--- src/rtl/booth_pkg.sv ---
// Shared definitions for the radix-8 Booth sequential multiplier: FSM states,
// recoded-digit field layout and digit-count helper.
package booth_pkg;

    typedef enum logic [1:0] {
        IDLE = 2'd0,
        PRE  = 2'd1,
        ITER = 2'd2,
        DONE = 2'd3
    } state_t;

    // sel = {neg, mag[2:0]}
    localparam int SEL_NEG    = 3;
    localparam int SEL_MAG_HI = 2;
    localparam int SEL_MAG_LO = 0;

    // Radix-8 digits needed to cover an extended multiplier of bx_w bits.
    function automatic int n_dig(input int bx_w);
        return (bx_w + 2) / 3;
    endfunction

endpackage

--- src/rtl/booth_r8_enc.sv ---
// Radix-8 Booth recoder: 4-bit overlapping multiplier window -> {neg, magnitude}.
module booth_r8_enc (
    input  logic [3:0] win,
    output logic [3:0] sel
);
    always_comb begin
        sel = 4'b0000;
        unique case (win)
            4'b0000, 4'b1111: sel = 4'b0000;
            4'b0001, 4'b0010: sel = 4'b0001;
            4'b0011, 4'b0100: sel = 4'b0010;
            4'b0101, 4'b0110: sel = 4'b0011;
            4'b0111:          sel = 4'b0100;
            4'b1000:          sel = 4'b1100;
            4'b1001, 4'b1010: sel = 4'b1011;
            4'b1011, 4'b1100: sel = 4'b1010;
            4'b1101, 4'b1110: sel = 4'b1001;
            default:          sel = 4'b0000;
        endcase
    end
endmodule

--- src/rtl/booth_r8_seq_mult.sv ---
// Sequential radix-8 Booth multiplier (pixel x gain), one digit per cycle MSB-first,
// returning the full product plus a rounded, clamped pixel.
module booth_r8_seq_mult
    import booth_pkg::*;
#(
    parameter int A_W    = 8,
    parameter int B_W    = 8,
    parameter int FRAC_W = 4
) (
    input  logic           clk,
    input  logic           rst_n,
    input  logic           in_valid,
    output logic           in_ready,
    input  logic [A_W-1:0] in_a,
    input  logic [B_W-1:0] in_b,
    input  logic           in_signed,
    output logic           out_valid,
    input  logic           out_ready,
    output logic [A_W+B_W-1:0] out_prod,
    output logic [A_W-1:0] out_pix
);
    localparam int P_W   = A_W + B_W;
    localparam int AX    = A_W + 1;
    localparam int BX    = B_W + 1;
    localparam int N_DIG = n_dig(BX);
    localparam int BXE   = 3 * N_DIG;
    localparam int ACC_W = AX + BXE + 1;
    localparam int CNT_W = (N_DIG > 1) ? $clog2(N_DIG) : 1;
    localparam logic [CNT_W-1:0]     LAST_IDX = CNT_W'(N_DIG - 1);
    localparam logic signed [ACC_W:0] HALF    = (ACC_W+1)'((1 << FRAC_W) >> 1);
    localparam logic signed [ACC_W:0] PIX_MAX = (ACC_W+1)'((1 << A_W) - 1);

    state_t                   state_q, state_d;
    logic                     in_ready_q, in_ready_d;
    logic                     out_valid_q, out_valid_d;
    logic [AX-1:0]            a_x_q, a_x_d;
    logic [BXE:0]             bx_q, bx_d;
    logic signed [AX+1:0]     a3_q, a3_d;
    logic signed [ACC_W-1:0]  acc_q, acc_d;
    logic [CNT_W-1:0]         idx_q, idx_d;
    logic                     fin_q, fin_d;
    logic [P_W-1:0]           out_prod_q, out_prod_d;
    logic [A_W-1:0]           out_pix_q, out_pix_d;

    logic signed [BX-1:0]     b_x;
    logic signed [AX+1:0]     a_x_w;
    logic [3:0]               win, sel;
    logic signed [ACC_W-1:0]  ax_e, m, acc_step;
    logic signed [ACC_W:0]    rnd, shf;
    logic [A_W-1:0]           pix;

    assign b_x   = {in_signed & in_b[B_W-1], in_b};
    assign a_x_w = (AX+2)'($signed(a_x_q));
    // Window {B[3i+2:3i], B[3i-1]} is bits [3i+3:3i] once a zero sits below the LSB.
    assign win   = 4'(bx_q >> (3 * int'(idx_q)));

    booth_r8_enc u_enc (.win(win), .sel(sel));

    always_comb begin
        state_d     = state_q;
        in_ready_d  = in_ready_q;
        out_valid_d = out_valid_q;
        a_x_d       = a_x_q;
        bx_d        = bx_q;
        a3_d        = a3_q;
        acc_d       = acc_q;
        idx_d       = idx_q;
        fin_d       = fin_q;
        out_prod_d  = out_prod_q;
        out_pix_d   = out_pix_q;

        ax_e = ACC_W'($signed(a_x_q));
        unique case (sel[SEL_MAG_HI:SEL_MAG_LO])
            3'd1:    m = ax_e;
            3'd2:    m = ax_e <<< 1;
            3'd3:    m = ACC_W'(a3_q);
            3'd4:    m = ax_e <<< 2;
            default: m = '0;
        endcase
        acc_step = (acc_q <<< 3) + (sel[SEL_NEG] ? -m : m);

        rnd = (ACC_W+1)'(acc_q) + HALF;
        shf = rnd >>> FRAC_W;
        if (shf < 0)             pix = '0;
        else if (shf > PIX_MAX)  pix = '1;
        else                     pix = shf[A_W-1:0];

        unique case (state_q)
            IDLE: if (in_valid) begin
                a_x_d      = {in_signed & in_a[A_W-1], in_a};
                bx_d       = {BXE'(b_x), 1'b0};
                in_ready_d = 1'b0;
                state_d    = PRE;
            end
            PRE: begin
                a3_d    = a_x_w + (a_x_w <<< 1);
                acc_d   = '0;
                idx_d   = LAST_IDX;
                fin_d   = 1'b0;
                state_d = ITER;
            end
            ITER: begin
                // Extra cycle after digit 0 so round/clamp reads the registered accumulator.
                if (fin_q) begin
                    out_prod_d  = acc_q[P_W-1:0];
                    out_pix_d   = pix;
                    out_valid_d = 1'b1;
                    state_d     = DONE;
                end else begin
                    acc_d = acc_step;
                    if (idx_q == '0) fin_d = 1'b1;
                    else             idx_d = idx_q - 1'b1;
                end
            end
            DONE: if (out_ready) begin
                out_valid_d = 1'b0;
                in_ready_d  = 1'b1;
                state_d     = IDLE;
            end
            default: state_d = IDLE;
        endcase
    end

    always_ff @(posedge clk) begin
        if (!rst_n) begin
            state_q     <= IDLE;
            in_ready_q  <= 1'b1;
            out_valid_q <= 1'b0;
            a_x_q       <= '0;
            bx_q        <= '0;
            a3_q        <= '0;
            acc_q       <= '0;
            idx_q       <= '0;
            fin_q       <= 1'b0;
            out_prod_q  <= '0;
            out_pix_q   <= '0;
        end else begin
            state_q     <= state_d;
            in_ready_q  <= in_ready_d;
            out_valid_q <= out_valid_d;
            a_x_q       <= a_x_d;
            bx_q        <= bx_d;
            a3_q        <= a3_d;
            acc_q       <= acc_d;
            idx_q       <= idx_d;
            fin_q       <= fin_d;
            out_prod_q  <= out_prod_d;
            out_pix_q   <= out_pix_d;
        end
    end

    assign in_ready  = in_ready_q;
    assign out_valid = out_valid_q;
    assign out_prod  = out_prod_q;
    assign out_pix   = out_pix_q;

endmodule

--- config.mk ---
export PLATFORM = asap7
export DESIGN_NAME = booth_r8_seq_mult
export DESIGN_NICKNAME = d
export VERILOG_FILES = /design/src/rtl/booth_pkg.sv /design/src/rtl/booth_r8_enc.sv /design/src/rtl/booth_r8_seq_mult.sv
export SDC_FILE = /design/constraint.sdc
export NUM_CORES = 1
export LEC_CHECK = 0
export ABC_AREA = 1
export BUFFER_PORTS_ARGS = -buffer_cell BUFx2_ASAP7_75t_R
export CAP_MARGIN = 10
export CORE_MARGIN = 1
export CORE_UTILIZATION = 35
export CORNER = TC
export DETAILED_ROUTE_END_ITERATION = 10
export SLEW_MARGIN = 20
export SYNTH_ARGS = -nofsm -noshare
export SYNTH_HDL_FRONTEND = slang
export SYNTH_HIERARCHICAL = 1
export SYNTH_MINIMUM_KEEP_SIZE = 0
export SYNTH_SLANG_ARGS = --single-unit
--- constraint.sdc ---
# times in ps, capacitances in fF
create_clock -name clk -period 830 [get_ports clk]
set_input_delay 41.5 -clock clk [delete_from_list [all_inputs] [get_ports clk]]
set_output_delay 41.5 -clock clk [all_outputs]
set_load 2 [all_outputs]
# Word level (Yosys, flattened, before mapping)
# Memory sizes are Yosys's and may differ from the RTL's.
# Index checks and enable logic that the tools add are counted.
# Widths: inputs -> output; s select.
[op_classes]
n_addsub = 5
bitwise_logic = 2
shift = 1
n_reduce_logical = 12
mux = 22
multipliers = 1
magnitude_cmp = 2
div_mod_pow = 0
eq_ne = 12
[op_table]
columns = ["op", "count"]
rows = [
  ["$pmux 19 s4", 1],
  ["$mux 19", 2],
  ["$pmux 19 s2", 1],
  ["$add 19x5->20 const B", 1],
  ["$add 19x19->19", 1],
  ["$neg 19->19", 1],
  ["$gt 16x9->1 const B", 1],
  ["$lt 16x1->1 const B", 1],
  ["$mux 8", 2],
  ["$reduce_and 3->1", 4],
  ["$add 9x10->11", 1],
  ["$mux 2", 5],
  ["$ne 2x2->1 const B", 5],
  ["$shr 10x4->4", 1],
  ["$pmux 2 s4", 1],
  ["$eq 3x2->1 const B", 2],
  ["$mux 1", 6],
  ["$pmux 1 s2", 3],
  ["$reduce_and 2->1", 3],
  ["$reduce_bool 2->1", 3],
  ["$eq 2x2->1 const B", 2],
  ["$logic_not 2->1", 2],
  ["$mul 2x2->4 const A", 1],
  ["$pmux 2 s2", 1],
  ["other kinds (5)", 6],
]
[word_totals]
register_bits = 79
elab_cells = 69
ram_bits = 0
output_inout_bits = 26
memories = 1
mem_bits_ro = 64
latchBits = 0
[memory_table]
columns = ["memory", "words", "width", "read_ports", "rd_ports_with_merged_regs", "write_ports", "line_no", "text"]
rows = [
  ["(no name shown)", 16, 4, 1, 0, 0, "booth_r8_enc.sv:8", "unique case (win)"],
]

# Logic depth before layout (Yosys ltp)
# Gate-level depths: netlist (run 1).
# An unclocked memory read counts as a cell.
[depth]
word_depth = 10
mapped_depth = 30

# Modules after synthesis
# Netlist (run 1), hierarchy kept.
[modules_own_cells]
columns = ["module", "instances", "cells_each", "area_per_inst_um2", "seq_area_each_um2"]
rows = [
  ["booth_r8_seq_mult", 1, 728, 85.964, 23.036],
  ["booth_r8_enc", 1, 15, 1.604, 0.000],
]

# Worst setup path after synthesis (run 1)
# OpenSTA, ideal clock, no wires.
[synth_timing]
kind = "register -> register"
start = "register idx_q[0]"
end = "register acc_q[14]"
path_stages_with_launch = 28
t_arrival_ps = 659.0
synth_period_minus_slack_ps = 680.5
path_slack_ps = 149.5
n_path_buf = 2
path_cell_list = "DFFHQNx1 BUFx2 INVx1 NOR2x1 AO22x1 AO21x1 AOI21x1 INVx2 AOI21x1 NOR2x2 BUFx12f INVx1 NAND2x2 OAI21x1 NOR2x1 INVx1 NOR2x2 AO21x1 XOR2x2 FAx1 INVx1 FAx1 NOR3x1 OAI21x1 NAND2x1 AOI21x1 NAND2x1 AOI21x1"
[synth_via]
elab_chain_len = 10
[synth_rtl]
columns = ["element", "line_no", "text"]
rows = [
  ["from (decl)", "booth_r8_seq_mult.sv:40", "logic [CNT_W-1:0] idx_q, idx_d;"],
  ["from (signal assigned)", "booth_r8_seq_mult.sv:145", "idx_q <= idx_d;"],
  ["$mul 2x2->4 *", "booth_r8_seq_mult.sv:55", "assign win = 4'(bx_q >> (3 * int'(idx_q)));"],
  ["$shr 10x4->4 *", "booth_r8_seq_mult.sv:55", ""],
  ["via win[0]", "booth_r8_seq_mult.sv:47", "logic [3:0] win, sel;"],
  ["$mem_v2 16x4 *", "n/a", ""],
  ["via sel[1]", "booth_r8_seq_mult.sv:47", ""],
  ["$eq 3x3->1 (tied with other cells)", "booth_r8_seq_mult.sv:73", "unique case (sel[SEL_MAG_HI:SEL_MAG_LO])"],
  ["$pmux 19 s4 *", "booth_r8_seq_mult.sv:73", ""],
  ["$neg 19->19", "booth_r8_seq_mult.sv:80", "acc_step = (acc_q <<< 3) + (sel[SEL_NEG] ? -m : m);"],
  ["$mux 19 *", "booth_r8_seq_mult.sv:80", ""],
  ["$add 19x19->19 *", "booth_r8_seq_mult.sv:80", ""],
  ["$mux 19 *", "booth_r8_seq_mult.sv:104", "if (fin_q) begin"],
  ["$pmux 19 s2 *", "booth_r8_seq_mult.sv:88", "unique case (state_q)"],
  ["to (signal assigned)", "booth_r8_seq_mult.sv:132", "acc_q <= '0;"],
  ["to (signal assigned)", "booth_r8_seq_mult.sv:144", "acc_q <= acc_d;"],
  ["to (decl)", "booth_r8_seq_mult.sv:39", "logic signed [ACC_W-1:0] acc_q, acc_d;"],
]
# The timed path passes the listed nets; every way through them passes the cells marked *. The select of a mux whose other input is x is not followed.
# A chain may end at the register's enable or synchronous reset.

# Worst setup path after layout (run 1)
[layout_timing]
start = "register idx_q[0]"
end = "register acc_q[18]"
# The elaborated chain is that of the path after synthesis.

==> key figures, run 1 <==
Status
  • Status: finished clean

Synth
  • Synth area leader: DFFHQNx1
  • Fraction of registers with async set/reset: 0
  • Most frequent cells after synthesis: INVx1 (123), DFFHQNx1 (79), OA21x2 (77), NAND2x1 (68), AOI21x1 (62)
  • Post-synth top flop: DFFHQNx1
  • Sequential area share after synthesis: 0.2631
  • Cell count after synthesis: 743
  • Most frequent cell after synthesis: INVx1
  • Synth top area share: 0.2631
  • Count of different cell masters after synthesis: 36
  • Syn Nets: 768
  • Syn. warnings: 33
  • Synth top area cells: DFFHQNx1 (26%), OA21x2 (9.0%), AOI21x1 (8.3%), NAND2x1 (6.8%), INVx1 (6.1%)
  • Post-synthesis cell area: 87.57 µm²
  • Avg Synthesized Cell Area: 0.1179 µm²
  • Synthesis-stage register bit count: 79

Layout
  • P&R area growth vs syn: 8.026%
  • Fillers: 1,261
  • Fraction of layout cells with a size suffix above 1: 0.3181
  • # diodes: 0
  • Final Non-Filler Cells: 902
  • Nets: 806
  • Fin area: 94.60 µm²
  • Final core occ: 0.3831

Critical path
  • Crit. End Element: flip-flop
  • Worst endpoint required time: 879 ps
  • Crit path buf inv count: 2
  • Crit path max fanout: 8
  • Critical-path cell list: INVx1 > NOR2x1 > AO22x1 > AO21x1 > NOR2x2 > NAND2x1 > AOI21x1 > NOR2x2 > NAND2x2 > NOR2x2 > NOR3x2 > NAND2x1 > NOR2x2 > AO21x1 > XOR2x2 > FAx1 > INVx1 > FAx1 > NOR3x1 > OAI21x1 > NAND2x1 > AOI21x1 > NAND2x1 > AOI21x1
  • Crit-path slowest cell: DFFHQNx1
  • Kind of critical path: flip-flop to flip-flop
  • Max incr delay on CP: 80 ps
  • CP Launch Type: flip-flop
  • Top delay family on crit path: simple AND/OR/NAND/NOR gates
  • CP arrival: 807 ps

STA
  • Worst slew pin tran: 208.1 ps
  • Clk_skew: 5.022 ps
  • Crit share post-route: 0.9130
  • Max_slew headroom: 0.3495
  • TNS Setup: 0 ps
  • # setup viols final: 0
  • Peak Freq: 1320 MHz
  • RSZ-0062 raised after global routing: false
  • Final Hold Fails: 0
  • Final min period: 757.8 ps
  • Fin worst setup slack: 72.17 ps
  • Final Max Slew Viols: 0
  • Minimum hold slack: 11.15 ps

Detailed routing
  • Wire length on M4: 76 µm
  • Routed len/inst: 1.758 µm
  • M3 Wirelength: 791 µm
  • M2 wire length: 690 µm
  • Final wirelength: 1586 µm
  • Starting DRC count in detailed routing: 94
  • DR vias: 5,835
  • Remaining DRCs: 0
  • Via/cell ratio: 6.469
  • Drt pass-1 iters: 4
  • Antenna-violating nets left: 0
  • Top sig layer: M5

CTS
  • Clk sinks: 79
  • CTS tree: built
  • H-tree levels: 3
  • Post-CTS setup buffers: 0
  • Clk buf depth: 2
  • Worst-path clk slew: 26 ps
  • Clock Latency Late Sink: 67 ps
  • Clock root cell: BUFx4
  • Cts bufs inserted: 9

Pwr
  • Worst-case vdd ir drop: 1.526 mV
  • Int Pwr: 248.6 µW
  • Pleak: 85.79 nW
  • Clock share of power: 0.194
  • Logic pwr share: 0.477
  • Net Sw Frac: 0.4273
  • Power share of the sequential group: 0.330
  • Switching power: 185.5 µW
  • Power Total: 434.2 µW
  • PwrDens: 4590 nW/µm²

Floorplanning
  • IO Pins: 47
  • Die area: 317.4 µm²
  • Total core area: 246.9 µm²
  • Starting density of the core: 0.3546
  • Die Ht: 17.82 µm
  • Die W: 17.82 µm
  • Rows: 58

GRT
  • Number of global-route vias before repair: 5,506
  • Largest net degree at the start of global routing: 48
  • GRT overflow: 0
  • First-pass GRT wire length: 2637 µm
  • Overall routing resource usage: 0.06319

Min path
  • Hold crit path type: input pin to flip-flop

Placement
  • Buffers on Ports: 46
  • Placed Instances: 871
  • Hpwl dp: 1267 µm
  • Pre-CTS WS: 82.53 ps
  • Placed cell areas: 91.24 µm²
  • RePlAce Congestion: 0.5632

Job
  • MaxCap Viol Count: 0
[flip-flops by register name, indices dropped and copies added (netlist names), 2 cells and up]
register and cells:
a3_q 11, a_x_q 9, acc_q 19, bx_q 9, idx_q 2, out_pix 8, out_prod 16, state_q 2
[kinds of logic (layout without fill, tap and decap cells)]
kind of cell,after synthesis,count (layout),synth area share
XOR/XNOR,27,27,0.04945
adder cells (fa/ha/maj),4,4,0.009324
AND/OR/NAND/NOR,215,215,0.2594
flip-flops,79,79,0.2631
buffers and inverters,166,209,0.1029
AO/OA/AOI/OAI,252,252,0.3159
[per-layer routing]
layer,global-route usage,vias to the layer above
M1,-,2458
M2,0.1475,3182
M3,0.1283,161
M4,0.01735,34
M5,0.01377,0
M6,0,0
M7,0,-
[final timing paths]
check,startpoint,end,slack [ps],depth (start not counted)
setup / recovery,idx_q[0]$_SDFFE_PN0P_,acc_q[18]$_SDFFE_PN0P_,72,24
hold / removal,in_a[7],a_x_q[7]$_SDFFE_PN0P_,11,3
setup reg to reg,idx_q[0]$_SDFFE_PN0P_,acc_q[18]$_SDFFE_PN0P_,72,24
hold reg to reg,in_ready$_SDFFE_PN1P_,in_ready$_SDFFE_PN1P_,52,1
[layout by cell type, fill, tap and decap left out, drive strengths merged, types with 2 or more instances in the layout]
cell      n
AO32      3
OR2       2
AND2     19
BUF      75
AO221     2
NOR3      6
OA21     77
AO21     40
AO22      4
OAI22    10
OAI21    45
FA        4
AND3     12
NOR2     78
NAND3    17
DFFHQN   79
NAND2    75
INV     133
XOR2     26
AOI21    62
OR3       5
OA211     6
[worst register-to-register path, stage delays in order (launching register included)]
cell      delay [ps]
DFFHQNx1          80
INVx1             29
NOR2x1            20
AO22x1            32
AO21x1            35
NOR2x2            24
NAND2x1           14
AOI21x1           55
NOR2x2            46
NAND2x2           36
NOR2x2            20
NOR3x2            24
NAND2x1           25
NOR2x2            22
AO21x1            22
XOR2x2            30
FAx1              24
INVx1             25
FAx1              52
NOR3x1            43
OAI21x1           27
NAND2x1           14
AOI21x1           15
NAND2x1           15
AOI21x1           13
[layout make-up]
type / count / area, µm² / area share
multi-input cells: 498 / 55.52 / 0.5869
flip-flops and latches: 79 / 23.04 / 0.2435
inverters: 132 / 5.949 / 0.06289
repair buffers: 61 / 4.447 / 0.04701
well taps: 116 / 3.383 / 0.03576
clock buffers: 14 / 1.866 / 0.01973
clock inverters: 2 / 0.3937 / 0.004162
[power groups by stage]
| stage | Combinational [mW] | Clock, mW | Sequential, mW |
|---|---|---|---|
| after CTS | 0.209 | 0.0856 | 0.143 |
| after detailed placement | 0.207 | 0 | 0.148 |
| after global placement | 0.207 | 0 | 0.148 |
| after floorplan | 0.199 | 0 | 0.143 |
| final | 0.207 | 0.0841 | 0.143 |
| after global routing | 0.219 | 0.0896 | 0.144 |
[what timing repair did]
action,4_1_cts,5_1_grt
hold endpoints to repair,13,2
gates resized for setup,0,0
hold buffers,13,2
No activity file was read; power rests on OpenSTA's default activity.
==> run 2: changes to the inputs <==
CTS_BUF_LIST = BUFx16f_ASAP7_75t_R   (was unset)
==> run 2 against run 1 <==
Effect of this change:
- cell area grew 0.49%
- sequential power is essentially flat
- sequential cell count unchanged
- largest power group unchanged
- clock power up 61%
- global-route usage is essentially flat
- hold slack better by 5.8 ps
- utilization grew 0.19 points
- combinational power hardly changed
- critical endpoint is now acc_q[14]$_SDFFE_PN0P_
- register-to-register slack hardly changed
- first-iteration DRC count rose by 22%
==> key figures, run 2 (same netlist as run 1, synthesis figures left out) <==
Status
  • Status: finished clean (unchanged)

Layout
  • Nets: 791 (was 806)
  • # diodes: 0 (unchanged)
  • P&R area growth vs syn: 8.559% (was 8.026%)
  • Fin area: 95.06 µm² (was 94.60 µm²)
  • Most common cell after layout, fill and taps aside: INVx1 (unchanged)
  • Final core occ: 0.3850 (was 0.3831)
  • Final Non-Filler Cells: 887 (was 902)
  • Commonest non-fill, non-tap cells in the layout: INVx1 (123), DFFHQNx1 (79), OA21x2 (77), NAND2x1 (68), AOI21x1 (62) (was INVx1 (122), DFFHQNx1 (79), OA21x2 (77), NAND2x1 (68))
  • Largest register FFs: 19 (unchanged)
  • Fraction of layout cells with a size suffix above 1: 0.3035 (was 0.3181)
  • Most flops, register: acc_q (unchanged)

STA
  • RSZ-0062 raised after global routing: false (unchanged)
  • TNS Setup: 0 ps (unchanged)
  • Clk_skew: 4.029 ps (was 5.022 ps)
  • # setup viols final: 0 (unchanged)
  • Peak Freq: 1320 MHz (about the same)
  • Final Max Slew Viols: 0 (unchanged)
  • Minimum hold slack: 16.99 ps (was 11.15 ps)
  • Final min period: 757.7 ps (was 757.8 ps)
  • Final Hold Fails: 0 (unchanged)
  • Worst slew pin tran: 208.3 ps (was 208.1 ps)
  • Fin worst setup slack: 72.31 ps (was 72.17 ps)
  • Crit share post-route: 0.9129 (was 0.9130)
  • Max_slew headroom: 0.3491 (was 0.3495)

Min path
  • Hold crit path type: input pin to flip-flop (unchanged)
  • Hold depth: 2 (was 3)
  • HP Start: in_b[6] (was in_a[7])
  • Hold Path Sink: bx_q[7]$_SDFFE_PN0P_ (was a_x_q[7]$_SDFFE_PN0P_)

Placement
  • Placed Instances: 871 (unchanged)
  • RePlAce Congestion: 0.5632 (unchanged)
  • Hpwl dp: 1267 µm (unchanged)
  • Buffers on Ports: 46 (unchanged)
  • Placed cell areas: 91.24 µm² (unchanged)
  • Pre-CTS WS: 82.53 ps (unchanged)

CTS
  • Clk sinks: 79 (unchanged)
  • Clock root cell: BUFx16f (was BUFx4)
  • Post-CTS setup buffers: 0 (unchanged)
  • Post-CTS sizing: 0 (unchanged)
  • CTS Hold Bufs: 0 (was 13)
  • CTS tree: built (unchanged)
  • Worst-path clk slew: 11 ps (was 26 ps)
  • Clk buf depth: 2 (unchanged)
  • H-tree levels: 3 (unchanged)
  • Clock Latency Late Sink: 49 ps (was 67 ps)
  • Cts bufs inserted: 9 (unchanged)

Floorplanning
  • IO Pins: 47 (unchanged)
  • Die W: 17.82 µm (unchanged)
  • Starting density of the core: 0.3546 (unchanged)
  • Die area: 317.4 µm² (unchanged)
  • Total core area: 246.9 µm² (unchanged)
  • Rows: 58 (unchanged)
  • Die Ht: 17.82 µm (unchanged)

Detailed routing
  • DR vias: 5,793 (was 5,835)
  • Remaining DRCs: 0 (unchanged)
  • Via/cell ratio: 6.531 (was 6.469)
  • Starting DRC count in detailed routing: 115 (was 94)
  • Routed len/inst: 1.797 µm (was 1.758 µm)
  • Final wirelength: 1594 µm (was 1586 µm)
  • Drt pass-1 iters: 3 (was 4)
  • Antenna-violating nets left: 0 (unchanged)

Pwr
  • Power Total: 486.2 µW (was 434.2 µW)
  • PwrDens: 5115 nW/µm² (was 4590 nW/µm²)
  • Worst-case vdd ir drop: 1.610 mV (was 1.526 mV)
  • Pleak: 87.62 nW (was 85.79 nW)

GRT
  • Number of global-route vias before repair: 5,480 (was 5,506)
  • Overall routing resource usage: 0.06338 (was 0.06319)
  • Largest net degree at the start of global routing: 48 (unchanged)
  • First-pass GRT wire length: 2641 µm (was 2637 µm)
  • GRT overflow: 0 (unchanged)

Critical path
  • Kind of critical path: flip-flop to flip-flop (unchanged)
  • Crit path max fanout: 8 (unchanged)
  • Register-to-register setup slack: 72 ps (about the same)
  • CP arrival: 785 ps (was 807 ps)
  • FF-to-FF End: acc_q[14]$_SDFFE_PN0P_ (was acc_q[18]$_SDFFE_PN0P_)
  • Cells on worst reg2reg path: 24 (unchanged)
  • CP Launch Type: flip-flop (unchanged)
  • Crit. End Element: flip-flop (unchanged)
  • RR Startpoint: idx_q[0]$_SDFFE_PN0P_ (unchanged)
  • Worst endpoint required time: 857 ps (was 879 ps)

Job
  • MaxCap Viol Count: 0 (unchanged)
-- run 2: area by class of cell --
class                           count  area (µm²)
Clock buffer                       10       3.208
Clock inverter                      6      0.6124
Fill cell                        1242       151.9
Inverter                          132       5.949
Multi-Input combinational cell    498       55.52
Sequential cell                    79       23.04
Tap cell                          116       3.383
Timing Repair Buffer               46       3.353
-- run 2: critical path: stages (launching register included) --
cell	delay, ps
DFFHQNx1	75
INVx1	29
NOR2x1	20
AO22x1	32
AO21x1	35
NOR2x2	23
NAND2x1	14
AOI21x1	55
NOR2x2	44
NAND2x2	35
NOR2x2	20
NOR3x2	24
NAND2x1	25
NOR2x2	22
AO21x1	22
XOR2x2	30
FAx1	23
INVx1	25
FAx1	51
NOR3x1	42
OAI21x1	27
NAND2x1	14
AOI21x1	15
NAND2x1	15
AOI21x1	13
-- run 2: per-layer routing --
metal | global-route usage | vias to the layer above | wire (µm)
M1 | - | 2429 | -
M2 | 0.1478 | 3175 | 695
M3 | 0.1294 | 159 | 800
M5 | 0.01503 | 0 | 28
M7 | 0 | - | 0
M4 | 0.01552 | 30 | 70
M6 | 0 | 0 | 0
-- run 2: worst max-delay path by stage --
stage / startpoint / endpoint
after floorplan: idx_q[0]$_SDFFE_PN0P_ / acc_q[14]$_SDFFE_PN0P_
after global placement: idx_q[0]$_SDFFE_PN0P_ / acc_q[14]$_SDFFE_PN0P_
after detailed placement: idx_q[0]$_SDFFE_PN0P_ / acc_q[14]$_SDFFE_PN0P_
after CTS: idx_q[0]$_SDFFE_PN0P_ / acc_q[14]$_SDFFE_PN0P_
after global routing: idx_q[0]$_SDFFE_PN0P_ / acc_q[14]$_SDFFE_PN0P_
final: idx_q[0]$_SDFFE_PN0P_ / acc_q[14]$_SDFFE_PN0P_
-- run 2: power breakdown --
| part | switching (mW) | internal [mW] |
|---|---|---|
| registers | 0.0117 | 0.134 |
| clock network | 0.0500 | 0.0848 |
| logic | 0.133 | 0.0730 |
==> run 3: changes to the inputs <==
BUFFER_PORTS_ARGS = unset   (was -buffer_cell BUFx2_ASAP7_75t_R)
DONT_BUFFER_PORTS = 1   (was unset)
HOLD_SLACK_MARGIN = 3.0   (was unset)
==> run 3 against run 2 <==
Effect of this change:
- setup slack better by 3.7 ps
- sequential power hardly changed
- combinational power is 2% lower
- clock power hardly changed
- routed wire length is 0.75% higher
- global-route usage hardly changed
- critical path type unchanged
- largest cell class unchanged
- largest power group unchanged
==> key figures, run 3 (same netlist as run 1, synthesis figures left out) <==
Status
  • Status: finished clean (unchanged)

Detailed routing
  • Final wirelength: 1606 µm (was 1594 µm)
  • M2 wire length: 702 µm (was 695 µm)
  • DR vias: 5,680 (was 5,793)
  • Via/cell ratio: 6.643 (was 6.531)
  • Drt pass-1 iters: 3 (unchanged)
  • M3 Wirelength: 796 µm (was 800 µm)
  • Antenna-violating nets left: 0 (unchanged)
  • Wire length on M4: 75 µm (was 70 µm)
  • Starting DRC count in detailed routing: 87 (was 115)
  • Routed len/inst: 1.878 µm (was 1.797 µm)
  • Remaining DRCs: 0 (unchanged)

Min path
  • HP Start: in_b[3] (was in_b[6])
  • Hold crit path type: input pin to flip-flop (unchanged)
  • Hold Path Sink: bx_q[4]$_SDFFE_PN0P_ (was bx_q[7]$_SDFFE_PN0P_)
  • Hold depth: 1 (was 2)

Critical path
  • Critical-path cell list: INVx1 > NOR2x1 > AO22x1 > AO21x1 > NOR2x2 > NAND2x1 > AOI21x1 > NOR2x2 > NAND2x2 > NOR2x2 > NOR3x2 > NAND2x1 > NOR2x2 > AO21x1 > XOR2x2 > FAx1 > INVx1 > FAx1 > NOR3x1 > OAI21x1 > NAND2x1 > AOI21x1 > NAND2x1 > AOI21x1 (unchanged)
  • RR Startpoint: idx_q[0]$_SDFFE_PN0P_ (unchanged)
  • Kind of critical path: flip-flop to flip-flop (unchanged)
  • Crit path max fanout: 8 (unchanged)
  • CP arrival: 785 ps (about the same)
  • Crit-path slowest cell: DFFHQNx1 (unchanged)
  • Worst endpoint required time: 861 ps (was 857 ps)
  • Register-to-register setup slack: 76 ps (was 72 ps)
  • Crit. End Element: flip-flop (unchanged)
  • Max incr delay on CP: 75 ps (about the same)
  • Cells on worst reg2reg path: 24 (unchanged)
  • CP Launch Type: flip-flop (unchanged)
  • FF-to-FF End: acc_q[18]$_SDFFE_PN0P_ (was acc_q[14]$_SDFFE_PN0P_)

CTS
  • Clock Latency Late Sink: 50 ps (was 49 ps)
  • CTS tree: built (unchanged)
  • CTS Hold Bufs: 14 (was 0)
  • Post-CTS setup buffers: 0 (unchanged)
  • Cts bufs inserted: 9 (unchanged)
  • Clk sinks: 79 (unchanged)
  • Clock root cell: BUFx16f (unchanged)
  • H-tree levels: 3 (unchanged)
  • Worst-path clk slew: 11 ps (about the same)
  • Clk buf depth: 2 (unchanged)
  • Post-CTS sizing: 0 (unchanged)

Layout
  • Largest register FFs: 19 (unchanged)
  • Fraction of layout cells with a size suffix above 1: 0.2733 (was 0.3035)
  • Most common cell after layout, fill and taps aside: INVx1 (unchanged)
  • Most flops, register: acc_q (unchanged)
  • P&R area growth vs syn: 5.612% (was 8.559%)
  • Commonest non-fill, non-tap cells in the layout: INVx1 (123), DFFHQNx1 (79), OA21x2 (77), NAND2x1 (68), AOI21x1 (62) (unchanged)
  • Nets: 760 (was 791)
  • # diodes: 0 (unchanged)

Pwr
  • Switching power: 191.4 µW (was 194.9 µW)
  • Power Total: 479.9 µW (was 486.2 µW)
  • Pleak: 83.81 nW (was 87.62 nW)
  • Worst-case vdd ir drop: 1.817 mV (was 1.610 mV)
  • Clock share of power: 0.275 (was 0.277)
  • Logic pwr share: 0.422 (was 0.424)
  • Net Sw Frac: 0.3987 (was 0.4008)
  • PwrDens: 5190 nW/µm² (was 5115 nW/µm²)
  • Power share of the sequential group: 0.303 (was 0.299)
  • Int Pwr: 288.5 µW (was 291.3 µW)

STA
  • Fin worst setup slack: 76.04 ps (was 72.31 ps)
  • Worst slew pin tran: 204.2 ps (was 208.3 ps)
  • Crit share post-route: 0.9084 (was 0.9129)
  • Final Max Slew Viols: 0 (unchanged)
  • Max_slew headroom: 0.3617 (was 0.3491)
  • Final Hold Fails: 0 (unchanged)
  • Peak Freq: 1326 MHz (was 1320 MHz)
  • Clk_skew: 5.265 ps (was 4.029 ps)
  • Final min period: 754.0 ps (was 757.7 ps)
  • TNS Setup: 0 ps (unchanged)
  • Minimum hold slack: 8.299 ps (was 16.99 ps)
  • # setup viols final: 0 (unchanged)
  • RSZ-0062 raised after global routing: false (unchanged)

GRT
  • Overall routing resource usage: 0.06312 (was 0.06338)
  • GRT overflow: 0 (unchanged)
  • Number of global-route vias before repair: 5,300 (was 5,480)
  • First-pass GRT wire length: 2624 µm (was 2641 µm)
  • Largest net degree at the start of global routing: 38 (was 48)

Placement
  • Pre-CTS WS: 79.44 ps (was 82.53 ps)
  • Buffers on Ports: 0 (was 46)
  • Hpwl dp: 1255 µm (was 1267 µm)
  • RePlAce Congestion: 0.5537 (was 0.5632)

Floorplanning
  • Rows: 58 (unchanged)
  • Die Ht: 17.82 µm (unchanged)
  • IO Pins: 47 (unchanged)
  • Total core area: 246.9 µm² (unchanged)
  • Starting density of the core: 0.3546 (unchanged)
  • Die area: 317.4 µm² (unchanged)
  • Die W: 17.82 µm (unchanged)

Job
  • MaxCap Viol Count: 0 (unchanged)
run 3: area by class of cell:
class | instances | area, µm²
multi-input cells | 498 | 55.52
fillers | 1217 | 154.4
inverters | 132 | 5.934
well taps | 116 | 3.383
flip-flops and latches | 79 | 23.04
repair buffers | 15 | 1.108
clock inverters | 5 | 0.2916
clock buffers | 10 | 3.208
run 3: metrics by stage:
stage	cells	util	cell area, µm²
finish	855	0.3745	92.48
global route	855	0.3745	92.48
CTS	855	0.3745	92.48
detailed placement	826	0.3562	87.96
global placement	826	0.3562	87.96
floorplan	743	-	87.57
run 3: worst max-delay path by stage:
stage / start / to / slack (ps)
floorplan: idx_q[0]$_SDFFE_PN0P_ / acc_q[14]$_SDFFE_PN0P_ / 150
global placement: idx_q[0]$_SDFFE_PN0P_ / acc_q[18]$_SDFFE_PN0P_ / 89
detailed placement: idx_q[0]$_SDFFE_PN0P_ / acc_q[14]$_SDFFE_PN0P_ / 79
CTS: idx_q[0]$_SDFFE_PN0P_ / acc_q[18]$_SDFFE_PN0P_ / 77
global route: idx_q[0]$_SDFFE_PN0P_ / acc_q[14]$_SDFFE_PN0P_ / 43
finish: idx_q[0]$_SDFFE_PN0P_ / acc_q[18]$_SDFFE_PN0P_ / 76
run 3: power groups by stage:
stage                     Combinational [mW]  Clock, mW  Sequential [mW]
after floorplan                        0.199          0            0.143
after global placement                 0.202          0            0.148
after detailed placement               0.202          0            0.148
after CTS                              0.204      0.134            0.146
after global routing                   0.213      0.138            0.146
final                                  0.202      0.132            0.145
run 3: per-layer routing:
metal / global-route usage / vias to the layer above / part of all wire
M7: 0 / - / 0
M5: 0.01478 / 0 / 0.020
M6: 0 / 0 / 0
M4: 0.01747 / 30 / 0.047
M1: - / 2365 / -
M3: 0.1270 / 140 / 0.50
M2: 0.1476 / 3145 / 0.44
run 3: critical path, delay by kind of cell, from the launching register on:
family / cells / cell delay [ps]
xor+xnor: 1 / 30
flops: 1 / 75
compound gates: 7 / 198
fa+ha+maj: 2 / 75
simple gates: 12 / 298
buf+inv: 2 / 54
